$ cat src/rtl/fetch_pkg.sv
// Shared types and constants for the instruction fetch stage.
package fetch_pkg;

   typedef enum logic [1:0] {
      IDLE  = 2'd0,
      FETCH = 2'd1,
      HOLD  = 2'd2
   } fetch_state_t;

   localparam int OP_MSB    = 31;
   localparam int OP_LSB    = 26;
   localparam int FUNCT_MSB = 5;
   localparam int JADDR_MSB = 25;

   localparam logic [31:0] RESET_PC_DEFAULT = 32'h0000_0000;

endpackage

$ cat src/rtl/fetch_unit_pc_next.sv
// Combinational next-PC selection: jump beats branch, branch beats sequential.
module pc_next
   import fetch_pkg::*;
#(
   parameter int N = 32
) (
   input  logic [N-1:0]         pcplus4,
   input  logic [JADDR_MSB:0]   jaddr,
   input  logic [N-1:0]         signimm,
   input  logic                 jump,
   input  logic                 pcsrc,
   output logic [N-1:0]         pc_nxt
);

   logic [N-1:0] boff;
   logic [N-1:0] pc_branch;
   logic [N-1:0] pc_jump;

   // Word offset to byte offset; the top two offset bits fall off, which is the wrap the ISA expects.
   assign boff      = signimm << 2;
   assign pc_branch = pcplus4 + boff;
   assign pc_jump   = {pcplus4[31:28], jaddr, 2'b00};

   always_comb begin
      pc_nxt = pcplus4;
      if (jump)
         pc_nxt = pc_jump;
      else if (pcsrc)
         pc_nxt = pc_branch;
   end

endmodule

$ cat src/rtl/fetch_unit.sv
// Instruction fetch stage: PC register, single-outstanding imem request, valid/ready instruction output.
//
//   state | meaning
//   IDLE  | one cycle after reset, no request
//   FETCH | imem_req high at pc, waiting for imem_ack
//   HOLD  | instr valid, waiting for instr_ready to advance pc
module fetch_unit
   import fetch_pkg::*;
#(
   parameter int          N        = 32,
   parameter logic [31:0] RESET_PC = RESET_PC_DEFAULT
) (
   input  logic          clk,
   input  logic          reset,
   input  logic          pcsrc,
   input  logic          jump,
   input  logic [N-1:0]  signimm,
   output logic          imem_req,
   output logic [N-1:0]  imem_addr,
   input  logic          imem_ack,
   input  logic [31:0]   imem_rdata,
   output logic          instr_valid,
   input  logic          instr_ready,
   output logic [31:0]   instr,
   output logic [5:0]    op,
   output logic [5:0]    funct,
   output logic [N-1:0]  pc,
   output logic [N-1:0]  pcplus4
);

   fetch_state_t state;
   logic [N-1:0] pc_nxt;

   assign pcplus4     = pc + N'(4);
   assign imem_req    = (state == FETCH);
   assign imem_addr   = pc;
   assign instr_valid = (state == HOLD);
   assign op          = instr[OP_MSB:OP_LSB];
   assign funct       = instr[FUNCT_MSB:0];

   pc_next #(.N(N)) u_pc_next (
      .pcplus4 (pcplus4),
      .jaddr   (instr[JADDR_MSB:0]),
      .signimm (signimm),
      .jump    (jump),
      .pcsrc   (pcsrc),
      .pc_nxt  (pc_nxt)
   );

   always_ff @(posedge clk) begin
      if (reset) begin
         state <= IDLE;
         pc    <= RESET_PC;
         instr <= '0;
      end else begin
         case (state)
            IDLE:  state <= FETCH;
            FETCH: begin
               if (imem_ack) begin
                  instr <= imem_rdata;
                  state <= HOLD;
               end
            end
            HOLD: begin
               if (instr_ready) begin
                  pc    <= pc_nxt;
                  state <= FETCH;
               end
            end
            default: state <= IDLE;
         endcase
      end
   end

endmodule

$ cat config.mk
export PLATFORM = asap7
export DESIGN_NAME = fetch_unit
export DESIGN_NICKNAME = d
export VERILOG_FILES = /design/src/rtl/fetch_pkg.sv /design/src/rtl/fetch_unit_pc_next.sv /design/src/rtl/fetch_unit.sv
export SDC_FILE = /design/constraint.sdc
export NUM_CORES = 1
export LEC_CHECK = 0
export BUFFER_PORTS_ARGS = -buffer_cell BUFx4_ASAP7_75t_R
export CORE_UTILIZATION = 50
export CORNER = TC
export DETAILED_ROUTE_END_ITERATION = 10
export PLACE_DENSITY = 0.89
export REMOVE_ABC_BUFFERS = 1
export SYNTH_ARGS = -nofsm -noshare
export SYNTH_HDL_FRONTEND = slang
export SYNTH_SLANG_ARGS = --single-unit
$ cat constraint.sdc
# times in ps, capacitances in fF
create_clock -name clk -period 560 [get_ports clk]
set_input_delay 28 -clock clk [delete_from_list [all_inputs] [get_ports clk]]
set_output_delay 28 -clock clk [all_outputs]
set_load 1 [all_outputs]
==> impl_metrics.tcl, run 1 <==
set metrics [dict create \
    status "finished, final reports clean" \
    root_buffer "BUFx4" \
    hold_start "reset" \
    ys_seq_area_share_pct 17.3 \
    start_kind "flip-flop" \
    criticalPathCategory "reg2reg" \
    tightest_slew_ps 212 \
    min_path_type "in2reg" \
    drt-vias-per-instance 7.83 \
    drive_gt1_share_pct 48.7 \
    initial_core_util_pct 50.6 \
    die_w_um 16.7 \
    postRouteAntennaNets 0 \
    avgSynthCellArea_um2 0.113 \
    vias 9667 \
    synth_comb_area_leader "compound AO/OA/AOI/OAI gates" \
    wl_m2_um 942 \
    syn_to_final_growth_pct 20.1 \
    final.min_clock_period_ps 545 \
    p_per_area_nw_per_um2 3080 \
    numCtsBuffers 9 \
    reg2regPathDepth 15 \
    end_kind "flip-flop" \
    wl_per_cell_um 2.28 \
    synth_fa_ha_area_share_pct 2.20 \
    stdcell_area_um2 130 \
    drtIter0Drc 289 \
    drc_errors 0 \
    holdWs_ps 7.49 \
    hold-path-cell-count 2 \
    route.m4.wl_um 401 \
    timing.rr.start "imem_addr[2]" \
    irDropWorstVdd_v 0.00112 \
    r2r-end "imem_addr[27]" \
    post-route-period-util_pct 97.3 \
    drv_cap 0 \
    drt_first_pass_iters 4 \
    num_rows 54 \
    synth_flop_cell "DFFHQNx1" \
    route.m3.wl_mm 1.38 \
    h-tree-depth 3 \
    cts_tree "done" \
    ys_warn_count 1 \
    skew_ps 3.97 \
    cp_max_fo 7 \
    hold_violations 0 \
    placed_area_um2 125 \
    synth_cells 958 \
    drt_wl_total_mm 2.81 \
    grt-ovfl-total 0 \
    grt_max_degree 35 \
    ys_ff_latch 64 \
    fp.dieArea_um2 278 \
    n_fill_cell 1100 \
    cts_sinks 64 \
    die_h_um 16.7 \
    grt.total_usage_pct 11.9 \
    rsz0062_at_grt "false" \
    netlist_area_um2 108 \
    finalWorstSetupSlack_ps 15.0 \
    grt_pass1_vias 8845 \
    yosysUniqueCellTypes 44 \
    clk_path_buf_depth 2 \
    cts_setup_buffers 0 \
    p_leak_uw 0.137 \
    grt_first_pass_wirelength_mm 4.35 \
    max_slew_margin_pct 33.8 \
    place_congestion 0.629 \
    max_freq_mhz 1830 \
    maxSlewViolCount 0 \
    coreArea_um2 213 \
    ioPinCount 212 \
    nNetsFinal 1194 \
    diodes 0 \
    clkLatencyLatePin_ps 65 \
    synth-compound-area-share_pct 32.3 \
    crit_arrival_ps 598 \
    p_total_uw 400 \
    hold_path_end "state[1]" \
    r2r_slack_ps 15 \
    ys_async_sr_fraction_pct 0 \
    dp_hpwl_mm 2.17 \
    synth-xor-area-share_pct 10.4 \
    cts_resized 0 \
    dp_slack_ps 20.2 \
    synth-simple-area-share_pct 25.0 \
    setup_violations 0 \
    portBuffers 203 \
    clk_pin_slew_ps 22 \
    cp.required_ps 613 \
]
synth_stat cells, types with 13 or more instances:
master / instances / area [um2]
OAI21x1: 20 / 2.33
OR2x2: 20 / 1.75
OR4x1: 24 / 2.45
INVx1: 108 / 4.72
AO21x1: 92 / 8.05
NOR2x1: 27 / 2.36
XOR2x2: 13 / 2.08
AND3x1: 40 / 3.50
OR3x1: 51 / 4.46
AOI21x1: 19 / 2.22
AOI211x1: 18 / 3.15
NAND2x1: 46 / 4.02
XNOR2x2: 55 / 8.82
OA21x2: 39 / 3.98
OA211x2: 70 / 8.16
MAJx2: 15 / 1.97
DFFHQNx1: 64 / 18.7
AND2x2: 38 / 3.32
AND4x1: 14 / 1.43
BUFx2: 97 / 7.07
metal layers:
| metal | part of all wire (%) | global-route usage, % | vias to the layer above |
|---|---|---|---|
| M1 | - | - | 3630 |
| M2 | 33 | 26.0 | 5141 |
| M3 | 49 | 24.5 | 772 |
| M4 | 14 | 4.75 | 122 |
| M5 | 3.1 | 2.42 | 2 |
| M6 | 0.036 | 0 | 0 |
| M7 | 0 | 0 | - |
worst max-delay path, stage by stage (launching register included):
cell	delay, ps
DFFHQNx1	67
BUFx3	35
OR3x1	32
AND2x2	28
FAx1	32
INVx1	28
OR3x1	32
OA211x2	35
OA21x2	27
OA21x2	26
AO21x1	28
AO221x1	42
AO21x2	41
XNOR2x1	29
NAND3x1	22
AO31x2	25
per-stage QoR:
stage          cells  util [%]  setup TNS, ps
2_1_floorplan    850         -           -134
3_3_place_gp    1186      58.7              0
3_5_place_dp    1186      58.7              0
4_1_cts         1211      59.9              0
5_1_grt         1234      60.7              0
6_report        1234      60.7              0
cell type report:
cell class                      count  area (um2)  area share (%)
Clock buffer                       14        1.82            1.41
Clock inverter                      1      0.0729          0.0563
Inverter                          109        4.78            3.69
Multi-Input combinational cell    671        75.5            58.3
Sequential cell                    64        18.7            14.4
Tap cell                          108        3.15            2.43
Tie cell                            6       0.262           0.203
Timing Repair Buffer              261        25.3            19.5
where the power goes:
group	switching, uW	internal [uW]
combinational	63.7	74.7
sequential	3.80	144
clock	52.0	61.4
sequential cells by signal, indices dropped and copies added, names as in the netlist:
signal	flops
instr	32
imem_addr	30
state	2
placed cells by master (no fill, tap or decap), types with 12 or more instances in the layout:
cell	n
OA211x2	70
AND2x2	38
AND3x1	40
INVx1	108
AND4x1	14
BUFx2	35
OR3x1	51
AOI21x1	19
NOR2x1	27
AO21x1	92
MAJx2	15
NOR3x1	12
AOI211x1	18
XOR2x2	13
OAI21x1	20
NAND2x1	46
BUFx3	25
OA21x2	39
OR4x1	24
DFFHQNx1	64
BUFx4	212
OR2x2	20
XNOR2x2	55
worst max path at each step:
| stage | start | end | slack, ps | cells past startpoint |
|---|---|---|---|---|
| final | imem_addr[2] | imem_addr[27] | 15 | 15 |
| after global routing | imem_addr[2] | imem_addr[31] | 3 | 15 |
| after CTS | imem_addr[2] | imem_addr[27] | 19 | 15 |
| after detailed placement | imem_addr[2] | imem_addr[27] | 20 | 15 |
| after global placement | imem_addr[2] | imem_addr[27] | 27 | 15 |
| after floorplan | imem_addr[2] | imem_addr[30] | -42 | 12 |
cells by family after synthesis:
logic type / after synthesis
other: 1
buffers and inverters: 222
AND/OR/NAND/NOR: 285
adder cells (fa/ha/maj): 17
AO/OA/AOI/OAI: 299
flip-flops: 64
XOR/XNOR: 70
repair_timing:
item / CTS / global route
setup endpoints to repair: 0 / 0
hold endpoints to repair: 10 / 23
hold buffers: 10 / 23
Power figures use the tool's default switching activity.
==> run 2, diff against run 1 <==
Settings changed: MAX_ROUTING_LAYER from default to M5.
==> run 2 against run 1 <==
  * Flip-flop and latch count stayed put
  * Combinational power hardly changed
  * Final cell count up 0.16%
  * Die area stayed put
  * Core utilization grew 0.11 points
  * Global-route usage increased by 3.2 points
  * Non-clock buffer count increased by 3
  * Critical path type unchanged
  * Critical endpoint unchanged
  * Largest cell class unchanged
  * Largest power group unchanged
  * Highest routed layer is now M5
==> impl_metrics.tcl, run 2 (same netlist as run 1, synthesis figures left out) <==
set metrics [dict create \
    status "finished, final reports clean" \
    die_w_um 16.7 \
    max_freq_mhz 1840 \
    initial_core_util_pct 50.6 \
    hold_start "reset" \
    start_kind "flip-flop" \
    min_path_type "in2reg" \
    crit_chain "BUFx3 -> OR3x1 -> AND2x2 -> FAx1 -> INVx1 -> OR3x1 -> OA211x2 -> OA21x2 -> OA21x2 -> AO21x1 -> AO221x1 -> AO21x2 -> XNOR2x1 -> NAND3x1 -> AO31x2" \
    die_h_um 16.7 \
    most-common-layout-cells "BUFx4 (212), INVx1 (108), AO21x1 (92)" \
    wl_m2_um 923 \
    post-route-period-util_pct 97.0 \
    drt_first_pass_iters 4 \
    n_fill_cell 1093 \
    criticalPathCategory "reg2reg" \
    drt_wl_total_mm 2.80 \
    clk_path_buf_depth 2 \
    tightest_slew_ps 152 \
    critPathSlowestCell "DFFHQNx1" \
    drc_errors 0 \
    end_kind "flip-flop" \
    cp_max_fo 7 \
    cts_resized 0 \
    finalNonFillerCells 1236 \
    num_rows 54 \
    wl_per_cell_um 2.26 \
    p_per_area_nw_per_um2 3070 \
    root_buffer "BUFx4" \
    setup_violations 0 \
    max_slew_margin_pct 52.6 \
    clkLatencyLatePin_ps 64 \
    p_total_uw 398 \
    coreArea_um2 213 \
    crit_family "compound AO/OA/AOI/OAI gates" \
    cts_sinks 64 \
    cts_tree "done" \
    p_leak_uw 0.137 \
    hold_violations 0 \
    grt_pass1_vias 8658 \
    vias 9569 \
    rsz0062_at_grt "false" \
    ioPinCount 212 \
    crit_arrival_ps 595 \
    drt-vias-per-instance 7.74 \
    timing.rr.start "imem_addr[2]" \
    syn_to_final_growth_pct 20.3 \
    cp.required_ps 612 \
    layout.cells.most_common "BUFx4" \
    place_inst 1189 \
    fp.dieArea_um2 278 \
    nNetsFinal 1197 \
    top_register "instr" \
    route.m4.wl_um 407 \
    place_congestion 0.702 \
    portBuffers 203 \
    grt_max_degree 37 \
    skew_ps 3.61 \
    postRouteAntennaNets 0 \
    irDropWorstVdd_v 0.00190 \
    drtIter0Drc 213 \
    numCtsBuffers 9 \
    cpPeakStageDelay_ps 66 \
    grt.total_usage_pct 15.1 \
    grt_first_pass_wirelength_mm 4.23 \
    route.m3.wl_mm 1.37 \
    diodes 0 \
    holdWs_ps 9.82 \
    finalWorstSetupSlack_ps 16.8 \
    dp_hpwl_mm 2.18 \
    dp_slack_ps 19.4 \
    drv_cap 0 \
    h-tree-depth 3 \
    clk_pin_slew_ps 22 \
    drive_gt1_share_pct 48.8 \
    largest_register_ffs 32 \
    critPathBufInv 2 \
    maxSlewViolCount 0 \
    top_layer_used "M5" \
    grt-ovfl-total 0 \
    final.min_clock_period_ps 543 \
    cp-startpoint "imem_addr[2]" \
]
[run 2: path summary, 6_finish.rpt]
check                                endpoint  slack, ps  cells past startpoint
worst max-delay path            imem_addr[27]         17                     15
worst max register to register  imem_addr[27]         17                     15
worst min-delay path            imem_addr[12]         10                      2
worst min register to register   imem_addr[4]         72                      2
[run 2: timing repair]
| item | 4_1_cts | 5_1_grt |
|---|---|---|
| hold buffers | 1 | 32 |
| setup buffers | 0 | 0 |
| endpoints found under the hold margin | 1 | 32 |
[run 2: cell type report]
class / instances / area (um2) / area share (%)
Clock buffer: 13 / 1.79 / 1.38
Clock inverter: 1 / 0.0729 / 0.0562
Inverter: 109 / 4.78 / 3.68
Multi-Input combinational cell: 671 / 75.5 / 58.2
Sequential cell: 64 / 18.7 / 14.4
Tap cell: 108 / 3.15 / 2.43
Tie cell: 6 / 0.262 / 0.202
Timing Repair Buffer: 264 / 25.6 / 19.7
[run 2: through the flow]
step | area (um2) | utilization, % | TNS (ps)
after floorplan | 99.2 | - | -134
after global placement | 126 | 58.8 | 0
after detailed placement | 126 | 58.8 | 0
after CTS | 127 | 59.7 | 0
after global routing | 130 | 60.8 | 0
final | 130 | 60.8 | 0
[run 2: report_power, final]
| part | switching, uW | internal, uW |
|---|---|---|
| clock | 50.6 | 61.2 |
| combinational | 63.6 | 74.9 |
| sequential | 3.65 | 144 |
[run 2: routing by layer]
layer	global-route usage (%)	up-vias
M1	-	3635
M2	25.4	4974
M3	23.8	819
M4	4.30	141
M5	2.86	0
M6	-	0
M7	-	-
==> run 3, diff against run 2 <==
Settings changed: CAP_MARGIN from default to 30, CORE_ASPECT_RATIO from default to 1.2.
==> run 3 against run 2 <==
  * Count of clock-buffer cells in the layout did not move
  * Core utilization is 0.53 points higher
  * Sequential power about the same
  * Clock skew increased by 1.1 ps
  * Power grew 0.63%
  * Highest routed layer unchanged
  * Largest power group unchanged
  * Final area rose by 0.45%
  * Flip-flop and latch count stayed put
==> impl_metrics.tcl, run 3 (same netlist as run 1, synthesis figures left out) <==
set metrics [dict create \
    end_kind "flip-flop" \
    critPathSlowestCell "DFFHQNx1" \
    drt_wl_total_mm 2.83 \
    numCtsBuffers 9 \
    cts_tree "done" \
    nNetsFinal 1198 \
    final.min_clock_period_ps 551 \
    crit_arrival_ps 604 \
    critPathBufInv 2 \
    initial_core_util_pct 50.8 \
    clkLatencyLatePin_ps 66 \
    num_rows 59 \
    portBuffers 203 \
    coreArea_um2 212 \
    setup_violations 0 \
    hold_violations 0 \
    dp_slack_ps 10.9 \
    multi_input_area_um2 75.6 \
    grt-ovfl-total 0 \
    clk_pin_slew_ps 25 \
    cp_max_fo 5 \
    r2r_slack_ps 9 \
    drt_first_pass_iters 4 \
    drt-vias-per-instance 7.73 \
    start_kind "flip-flop" \
    ioPinCount 212 \
    cts_sinks 64 \
    cpPeakStageDelay_ps 66 \
    grt.total_usage_pct 15.4 \
    place_congestion 0.653 \
    skew_ps 4.70 \
    dp_hpwl_mm 2.20 \
    stdcell_area_um2 130 \
    crit_family "compound AO/OA/AOI/OAI gates" \
    finalWorstSetupSlack_ps 9.30 \
    max_freq_mhz 1820 \
    criticalPathCategory "reg2reg" \
    drc_errors 0 \
    root_buffer "BUFx4" \
    vias 9658 \
    largest_register_ffs 32 \
    min_path_type "in2reg" \
    irDropWorstVdd_v 0.00178 \
    finalNonFillerCells 1249 \
    maxSlewViolCount 0 \
    diodes 0 \
    syn_to_final_growth_pct 20.9 \
    drv_cap 0 \
    crit_chain "BUFx3 -> OR3x1 -> AND2x4 -> FAx1 -> INVx1 -> OR3x1 -> OA211x2 -> OA21x2 -> OA21x2 -> AO21x1 -> AO221x1 -> AO21x2 -> XNOR2x1 -> NAND3x1 -> AO31x2" \
    clk_path_buf_depth 2 \
    top_register "instr" \
    p_leak_uw 0.138 \
    drive_gt1_share_pct 49.0 \
    grt_first_pass_wirelength_mm 4.30 \
    most-common-layout-cells "BUFx4 (212), INVx1 (108), AO21x1 (92)" \
    cp.required_ps 613 \
    postRouteAntennaNets 0 \
    n_fill_cell 1060 \
    route.m3.wl_mm 1.48 \
    grt_max_degree 35 \
    grt_pass1_vias 8839 \
    final-seq-area_um2 18.7 \
    status "finished, final reports clean" \
    h-tree-depth 3 \
    route.m4.wl_um 334 \
    placed_area_um2 126 \
    die_w_um 15.4 \
    layout.cells.most_common "BUFx4" \
    place_inst 1198 \
    holdWs_ps 7.58 \
    post-route-util_pct 61.4 \
    die_h_um 18.1 \
    wl_m2_um 902 \
    post-route-period-util_pct 98.3 \
    drtIter0Drc 254 \
    fp.dieArea_um2 279 \
    max_slew_margin_pct 24.3 \
    p_per_area_nw_per_um2 3070 \
    tightest_slew_ps 242 \
    wl_per_cell_um 2.27 \
]
-- run 3: cell count changes in the layout (fill, tap and decap cells not counted), sizes merged --
cell	change
INV	+2
BUF	+1
-- run 3: repair_timing --
action                                  CTS  global route
setup buffers                             0             2
endpoints found under the setup margin    0             3
resized for setup                         0             2
hold buffers                              7            26
hold endpoints to repair                  7            26
-- run 3: stage by stage --
step	power (uW)	TNS [ps]
floorplan	234	-134
global placement	285	0
detailed placement	286	0
CTS	396	0
global route	410	-0.780
finish	400	0
-- run 3: final cells by class --
cell class,instances,share of cell area (%)
timing repair buffer,265,19.7
tap,118,2.64
sequential,64,14.3
inverter,109,3.67
multi-input combinational,671,58.0
clock buffer,13,1.31
clock inverter,3,0.190
tie,6,0.201
-- run 3: metal layers --
layer | share of wire [%] | GRT usage (%)
M2 | 32 | 24.0
M5 | 4.3 | 3.25
M4 | 12 | 3.87
M7 | 0 | -
M6 | 0 | -
M3 | 52 | 26.1
-- run 3: worst paths after layout --
check,startpoint,depth (start not counted),end
worst max-delay path,imem_addr[2],15,imem_addr[27]
worst min register to register,instr[2],2,imem_addr[4]
worst min-delay path,reset,2,imem_addr[12]
worst max register to register,imem_addr[2],15,imem_addr[27]
-- run 3: power breakdown --
group          switching [uW]  leakage, uW  internal (uW)  total (uW)
Combinational            63.7        0.121           74.8         139
Clock                    54.4      0.00252           59.9         114
Sequential               3.74       0.0142            144         148
